## config.mk

```make
export PLATFORM = asap7
export DESIGN_NAME = nand_phy_wen_nclk_arb
export DESIGN_NICKNAME = d
export VERILOG_FILES = /design/src/rtl/nand_phy_pkg.sv /design/src/rtl/nand_phy_oddr_bank.sv /design/src/rtl/nand_phy_wen_nclk_arb.sv
export SDC_FILE = /design/constraint.sdc
export NUM_CORES = 1
export LEC_CHECK = 0
export BUFFER_PORTS_ARGS = -buffer_cell BUFx2_ASAP7_75t_R
export CORE_UTILIZATION = 60
export CORNER = TC
export CTS_BUF_LIST = BUFx8_ASAP7_75t_R
export CTS_CLUSTER_DIAMETER = 25
export CTS_CLUSTER_SIZE = 12
export DETAILED_ROUTE_END_ITERATION = 7
export PLACE_DENSITY = 0.95
export REMOVE_ABC_BUFFERS = 1
export SLEW_MARGIN = 25
export SYNTH_ARGS = -nofsm -noshare
export SYNTH_HDL_FRONTEND = slang
export SYNTH_SLANG_ARGS = --single-unit
```

## constraint.sdc

```tcl
# times in ps, capacitances in fF
create_clock -name v_clk0 -period 590 [get_ports v_clk0]
set_clock_uncertainty 5 [all_clocks]
set_input_delay 59 -clock v_clk0 [delete_from_list [all_inputs] [get_ports v_clk0]]
set_output_delay 59 -clock v_clk0 [all_outputs]
set_load 1 [all_outputs]
```

## src/rtl/nand_phy_pkg.sv

```systemverilog
// Shared types and constants for the NAND PHY WE#/NCLK pin arbiter.
// D1/D2 levels are the values presented to the DDR output stage.
package nand_phy_pkg;

    localparam int DEF_NUM_BUS  = 2;
    localparam int DEF_NUM_PINS = 4;
    localparam int DEF_CNT_W    = 8;
    localparam int DEF_TURN_CYC = 2;

    typedef enum logic [1:0] {
        ST_IDLE = 2'd0,
        ST_RUN  = 2'd1,
        ST_GAP  = 2'd2
    } state_e;

    typedef struct packed {
        logic d1;
        logic d2;
    } ddr_lvl_t;

    localparam ddr_lvl_t LVL_IDLE  = ddr_lvl_t'(2'b11);
    localparam ddr_lvl_t LVL_ASYNC = ddr_lvl_t'(2'b01);
    localparam ddr_lvl_t LVL_SYNC  = ddr_lvl_t'(2'b10);

endpackage

```

## src/rtl/nand_phy_oddr_bank.sv

```systemverilog
// Bank of DDR output cells driving every shared WE#/NCLK pin from a common D1/D2.
// nand_phy_oddr is a behavioural stand-in for ODDR (OPPOSITE_EDGE, SYNC set/reset).
module nand_phy_oddr (
    input  logic c_i,
    input  logic ce_i,
    input  logic r_i,
    input  logic s_i,
    input  logic d1_i,
    input  logic d2_i,
    output logic q_o
);
    logic q1_q;
    logic q2_q;

    // NOTE: sequential state always uses non-blocking assignments so every flop samples pre-edge values.
    always_ff @(posedge c_i) begin
        if (r_i)       q1_q <= 1'b0;
        else if (s_i)  q1_q <= 1'b1;
        else if (ce_i) q1_q <= d1_i;
    end

    always_ff @(negedge c_i) begin
        if (r_i)       q2_q <= 1'b0;
        else if (s_i)  q2_q <= 1'b1;
        else if (ce_i) q2_q <= d2_i;
    end

    assign q_o = c_i ? q1_q : q2_q;
endmodule

module nand_phy_oddr_bank #(
    parameter int NUM_PINS = 4
) (
    input  logic                clk_i,
    input  logic                d1_i,
    input  logic                d2_i,
    output logic [NUM_PINS-1:0] q_o
);
    for (genvar p = 0; p < NUM_PINS; p++) begin : g_pin
        nand_phy_oddr u_oddr (
            .c_i  (clk_i),
            .ce_i (1'b1),
            .r_i  (1'b0),
            .s_i  (1'b0),
            .d1_i (d1_i),
            .d2_i (d2_i),
            .q_o  (q_o[p])
        );
    end
endmodule

```

## src/rtl/nand_phy_wen_nclk_arb.sv

```systemverilog
// Round-robin arbiter granting bus controllers bursts of WE# pulses or NCLK toggles
// on the shared pins, with a programmable idle turnaround between owners.
module nand_phy_wen_nclk_arb
    import nand_phy_pkg::*;
#(
    parameter int NUM_BUS  = DEF_NUM_BUS,
    parameter int NUM_PINS = DEF_NUM_PINS,
    parameter int CNT_W    = DEF_CNT_W,
    parameter int TURN_CYC = DEF_TURN_CYC
) (
    input  logic                     v_clk0,
    input  logic                     v_rst0,
    input  logic [NUM_BUS-1:0]       v_ctrl_req,
    input  logic [NUM_BUS-1:0]       v_ctrl_mode,
    input  logic [NUM_BUS*CNT_W-1:0] v_ctrl_cnt,
    input  logic                     v_abort,
    output logic [NUM_BUS-1:0]       v_ctrl_ack,
    output logic [NUM_BUS-1:0]       v_ctrl_done,
    output logic                     v_busy,
    output logic [NUM_PINS-1:0]      v_wen_nclk_shared
);
    localparam int BUS_W = (NUM_BUS > 1) ? $clog2(NUM_BUS) : 1;
    localparam int GAP_W = (TURN_CYC > 1) ? $clog2(TURN_CYC) : 1;

    state_e             state_q, state_d;
    logic [BUS_W-1:0]   ptr_q, ptr_d;
    logic [BUS_W-1:0]   owner_q, owner_d;
    logic               mode_q, mode_d;
    logic [CNT_W-1:0]   rem_q, rem_d;
    logic [GAP_W-1:0]   gap_q, gap_d;
    ddr_lvl_t           lvl_q, lvl_d;
    logic               hold_q;
    logic [BUS_W-1:0]   grant_idx;
    logic               grant_vld;
    logic               to_gap;
    logic [NUM_BUS-1:0] ack_c, done_c;

    // First requester at or after the pointer, wrapping around.
    always_comb begin
        grant_vld = 1'b0;
        grant_idx = '0;
        for (int i = 0; i < NUM_BUS; i++) begin
            if (!grant_vld && v_ctrl_req[(int'(ptr_q) + i) % NUM_BUS]) begin
                grant_vld = 1'b1;
                grant_idx = BUS_W'((int'(ptr_q) + i) % NUM_BUS);
            end
        end
    end

    // NOTE: every always_comb output gets a default first, so no path can infer a latch.
    always_comb begin
        state_d = state_q;
        ptr_d   = ptr_q;
        owner_d = owner_q;
        mode_d  = mode_q;
        rem_d   = rem_q;
        gap_d   = gap_q;
        ack_c   = '0;
        done_c  = '0;
        to_gap  = 1'b0;

        case (state_q)
            ST_IDLE: begin
                // hold_q blocks a grant in the first cycle after reset releases.
                if (grant_vld && !hold_q) begin
                    ack_c[grant_idx] = 1'b1;
                    owner_d = grant_idx;
                    mode_d  = v_ctrl_mode[grant_idx];
                    rem_d   = v_ctrl_cnt[int'(grant_idx)*CNT_W +: CNT_W];
                    ptr_d   = (int'(grant_idx) == NUM_BUS - 1) ? '0 : grant_idx + 1'b1;
                    state_d = ST_RUN;
                end
            end
            ST_RUN: begin
                if (v_abort) begin
                    rem_d  = '0;
                    to_gap = 1'b1;
                end else if (rem_q == '0) begin
                    done_c[owner_q] = 1'b1;
                    to_gap = 1'b1;
                end else begin
                    rem_d = rem_q - 1'b1;
                end
            end
            ST_GAP: begin
                if (gap_q == '0) state_d = ST_IDLE;
                else             gap_d   = gap_q - 1'b1;
            end
            default: state_d = ST_IDLE;
        endcase

        if (to_gap) begin
            if (TURN_CYC == 0) begin
                state_d = ST_IDLE;
            end else begin
                state_d = ST_GAP;
                gap_d   = GAP_W'(TURN_CYC - 1);
            end
        end

        // Level is decided from next state, so the registered D1/D2 lines up with the pulse cycle.
        lvl_d = LVL_IDLE;
        if (state_d == ST_RUN && rem_d != '0) lvl_d = mode_d ? LVL_SYNC : LVL_ASYNC;
    end

    always_ff @(posedge v_clk0) begin
        if (v_rst0) begin
            state_q <= ST_IDLE;
            ptr_q   <= '0;
            owner_q <= '0;
            mode_q  <= 1'b0;
            rem_q   <= '0;
            gap_q   <= '0;
            lvl_q   <= LVL_IDLE;
            hold_q  <= 1'b1;
        end else begin
            state_q <= state_d;
            ptr_q   <= ptr_d;
            owner_q <= owner_d;
            mode_q  <= mode_d;
            rem_q   <= rem_d;
            gap_q   <= gap_d;
            lvl_q   <= lvl_d;
            hold_q  <= 1'b0;
        end
    end

    assign v_ctrl_ack  = v_rst0 ? '0 : ack_c;
    assign v_ctrl_done = v_rst0 ? '0 : done_c;
    assign v_busy      = !v_rst0 && (state_q != ST_IDLE);

    nand_phy_oddr_bank #(
        .NUM_PINS (NUM_PINS)
    ) u_oddr_bank (
        .clk_i (v_clk0),
        .d1_i  (lvl_q.d1),
        .d2_i  (lvl_q.d2),
        .q_o   (v_wen_nclk_shared)
    );
endmodule
```

Word level (Yosys, flattened, before mapping)

Index checks and enable logic that the tools add are counted.

Register bits after elaboration: 19
Output and inout bits: 9

Add/subtract/negate cells: 4
Order comparisons: 6
Eq/ne operators: 3
Shift-type cells: 1
Multiplexer cells: 42
Bitwise logic cells: 2
Reduce and logical (&&, ||, !) cells: 16

Operators with widths:

| operator                                            | count |
|---|---|
| 2-to-1 mux 1 bit                                    | 24 |
| 2-to-1 mux 8 bit                                    | 3 |
| 2-to-1 mux 2 bit                                    | 11 |
| one-hot mux 8 bit (2 select lines)                  | 1 |
| variable part select 16 x 5 -> 8 bit                | 1 |
| zero test 8 bit                                     | 1 |
| nonzero test 8 bit                                  | 1 |
| subtractor 8 x 1 -> 8 bit (second input constant)   | 1 |
| logical AND 1 bit                                   | 6 |
| < comparator 1 x 2 -> 1 bit (second input constant) | 3 |
| one-hot mux 2 bit (3 select lines)                  | 1 |
| == test 2 x 1 -> 1 bit (second input constant)      | 2 |
| nonzero test 2 bit                                  | 2 |
| zero test 1 bit                                     | 3 |
| < comparator 2 x 3 -> 1 bit (second input constant) | 1 |
| adder 1 bit (second input constant)                 | 2 |
| demux 1 bit (select 1 bit)                          | 2 |
| == test 2 bit (second input constant)               | 1 |
| >= comparator 1 bit (second input constant)         | 2 |
| zero test 2 bit                                     | 1 |
| AND reduction 2 bit                                 | 1 |
| OR reduction 2 bit                                  | 1 |
| AND 1 bit (first input constant)                    | 1 |
| inverter 1 bit                                      | 1 |
| subtractor 1 bit (second input constant)            | 1 |

Longest topological paths before layout

Depth in word-level cells: 15
Depth in mapped cells: 7
Gate-level depth less buffers: 7

Cells and area by module

Synthesis repeated with hierarchy kept, for this count alone.

Cell total of the unflattened synthesis: 182
Area total of the unflattened synthesis: 23.153 um^2

By module, submodules not included:

| module                | times used | cells each | area an instance (um^2) |
|---|---|---|---|
| nand_phy_wen_nclk_arb | 1          | 132        | 16.475 |
| nand_phy_oddr         | 4          | 12         | 1.648 |
| nand_phy_oddr_bank    | 1          | 2          | 0.087 |

==> reports/results.tsv <==
metric	value	unit
kind of path behind the tightest hold check	in2reg	
overall routing resource usage	8.92	%
CP dominant cell by count	BUFx8_ASAP7_75t_R	
area delta synth->final	29.0	%
result of the run	complete, no violations	
number of unique standard cell types used by synthesis	29	
first-pass GRT wire length	625	um
Data arrival, critical path	518	ps
Peak supply drop	6250	uV
sum of negative setup slack	0	ps
port buffer count	31	
final layout net count	206	
count of hold-fix buffers inserted at cts	0	
post-synthesis register bit count	19	
max incr delay on CP	50	ps
DRT M2 WL	124	um
netlist area before placement	17.8	um2
Final Hold Viols	0	
CTS clk-pin slew, worst paths	17	ps
leading register cell type out of synthesis	DFFHQNx1_ASAP7_75t_R	
number of cells produced by synthesis	145	
WP data required	526	ps
Total Routed Length	370	um
top-area cell type share of the netlist area	29.5	%
post-CTS repair timing setup buffer count	0	
max-slew violation count	0	
endpoint class of the critical path	primary output	
remaining design rule violation count	0	
cells along the critical path	INVx1 > OA21x2 > BUFx8 > BUFx8 > BUFx2	
remaining global-route overflow	0	
worst slew pin tran	86.2	ps
total chip power	0.000170	W
length of routed M3 wiring	183	um
M4 track utilization from global routing	6.30	%
utilization after layout	82.9	%
I/O pin count	32	
maximum number of pins on one net before global-route repair	17	
Slew headroom	73.1	%
Crit-path slowest cell	DFFLQNx1_ASAP7_75t_R	
Detail Route M4 WL	44	um
dominant cell type by area after synthesis	DFFHQNx1_ASAP7_75t_R	
TritonCTS clock tree	done	
Worst Setup Start Kind	flip-flop	
Post-Route Hold Slack	13.4	ps
violation count after the first detailed-route iteration	39	
post-cts gate resize count	0	
critical path class	reg2out	
M3 Resource Use GR	16.3	%
Total Die Area	55.5	um2
unrepaired setup endpoints after global routing	false	
CP Max Fanout	2	
Final Setup Violations	0	
Avg Inst Size Synth	0.123	um2
Warnings, synthesis	1	
core outline area	27.7	um2
max_cap viols	0	
number of global-route vias before repair	1501	
die outline width	7.45	um
clock network latency to the later pin of the worst-skew pair	67	ps
sequential area share after synthesis	31.1	%
routing layer with the top usage in global route	M3	
layout cell share with drive strength beyond 1	44.3	%
cell types with the largest area share after synthesis	DFFHQNx1_ASAP7_75t_R (29%), OA21x2_ASAP7_75t_R (6.9%), AO21x1_ASAP7_75t_R (5.9%), AND3x1_ASAP7_75t_R (4.9%), OAI21x1_ASAP7_75t_R (4.6%)	
final worst-path setup slack	7.59	ps
half-perimeter wire length of the detailed placement result	282	um
mean number of vias per cell	6.69	
Initial Util	64.3	%
residual antenna-violating net count after detailed routing	0	
static leakage power	20.0	nW
site row count	19	
vias post-DR	1479	
final weighted congestion in routability-driven placement	0.510	
post-placement setup slack	126	ps
routed wire length per instance	1.67	um
routing usage on M2	15.9	%
antenna diode count	0	
router iterations before antenna repair	3	
post-synthesis async set-or-reset flop share	0	%
height of the die	7.45	um
Pwr Density	7390	mW/mm2
## layout make-up
cell class | instances | area [um2]
Clock inverter | 2 | 0.102
Sequential cell | 19 | 5.54
Tap cell | 38 | 1.11
Timing Repair Buffer | 27 | 1.97
Inverter | 17 | 0.744
Clock buffer | 17 | 2.57
Fill cell | 113 | 4.74
Multi-Input combinational cell | 101 | 10.9
## worst paths after layout
check                                                 startpoint                                to  slack (ps)  cells after the start
worst max register to register                          lvl_q[0]  u_oddr_bank.g_pin[3].u_oddr.q2_q         228                      1
worst min-delay path                                      v_rst0                            hold_q          13                      1
worst max-delay path            u_oddr_bank.g_pin[3].u_oddr.q2_q              v_wen_nclk_shared[0]           8                      5
worst min register to register                          lvl_q[1]  u_oddr_bank.g_pin[2].u_oddr.q1_q          39                      1
## critical path, delay by kind of cell (launching register included)
| family | cells | cell delay, ps |
|---|---|---|
| compound gates | 1 | 24 |
| buf+inv | 4 | 76 |
| flops | 1 | 50 |
## report_power, final
group / switching (W) / internal (W)
Sequential: 0.00000373 / 0.0000431
Combinational: 0.0000174 / 0.0000195
Clock: 0.0000225 / 0.0000635
Total: 0.0000436 / 0.000126
## synthesized netlist by cell type (2+ instances only)
library cell,n
NAND2x1_ASAP7_75t_R,7
AO21x1_ASAP7_75t_R,12
OA22x2_ASAP7_75t_R,2
BUFx2_ASAP7_75t_R,8
AO221x1_ASAP7_75t_R,5
OR4x1_ASAP7_75t_R,2
AOI211x1_ASAP7_75t_R,3
AOI21x1_ASAP7_75t_R,5
OA211x2_ASAP7_75t_R,3
XOR2x2_ASAP7_75t_R,2
OR2x2_ASAP7_75t_R,2
NOR2x1_ASAP7_75t_R,8
AO21x2_ASAP7_75t_R,3
OA21x2_ASAP7_75t_R,12
INVx1_ASAP7_75t_R,17
OAI21x1_ASAP7_75t_R,7
AND5x1_ASAP7_75t_R,2
AND3x1_ASAP7_75t_R,10
AND2x2_ASAP7_75t_R,7
DFFHQNx1_ASAP7_75t_R,18
OR3x1_ASAP7_75t_R,2
## layer usage
metal | up-vias | share of wire (%)
M2 | 771 | 34
M3 | 94 | 49
M6 | 0 | 0
M1 | 588 | -
M5 | 0 | 4.9
M4 | 26 | 12
M7 | - | 0
## cell families after synthesis
family	after synthesis	share of synthesized area, %
XOR/XNOR	3	2.70
AND/OR/NAND/NOR	45	24.8
flip-flops	19	31.1
buffers and inverters	25	7.45
AO/OA/AOI/OAI	53	33.9
## cells in the final DEF (no fill, tap or decap), types with 2 or more instances in the layout
cell type / n
OA211x2_ASAP7_75t_R: 3
NAND2x1_ASAP7_75t_R: 7
DFFHQNx1_ASAP7_75t_R: 18
AND5x1_ASAP7_75t_R: 2
NOR2x1_ASAP7_75t_R: 8
AOI21x1_ASAP7_75t_R: 5
OR4x1_ASAP7_75t_R: 2
AO221x1_ASAP7_75t_R: 5
BUFx2_ASAP7_75t_R: 31
AO21x2_ASAP7_75t_R: 3
AND2x2_ASAP7_75t_R: 7
AOI211x1_ASAP7_75t_R: 3
OA21x2_ASAP7_75t_R: 12
OR2x2_ASAP7_75t_R: 2
BUFx8_ASAP7_75t_R: 13
OAI21x1_ASAP7_75t_R: 7
AO21x1_ASAP7_75t_R: 12
INVx1_ASAP7_75t_R: 18
AND3x1_ASAP7_75t_R: 10
OR3x1_ASAP7_75t_R: 2
XOR2x2_ASAP7_75t_R: 2
OA22x2_ASAP7_75t_R: 2
## state kept, by name, indices dropped and copies added, names as in the netlist
| register | flops |
|---|---|
| gap_q | 1 |
| hold_q | 1 |
| lvl_q | 2 |
| mode_q | 1 |
| owner_q | 1 |
| ptr_q | 1 |
| rem_q | 8 |
| state_q | 2 |
| u_oddr_bank.g_pin.u_oddr.q1_q | 1 |
| u_oddr_bank.g_pin.u_oddr.q2_q | 1 |
## through the flow
step | instance area, um2 | instances
after floorplan | 17.2 | 137
after global placement | 20.6 | 206
after detailed placement | 20.6 | 206
after CTS | 23.0 | 221
after global routing | 23.0 | 221
final | 23.0 | 221
Power figures use the tool's default switching activity.
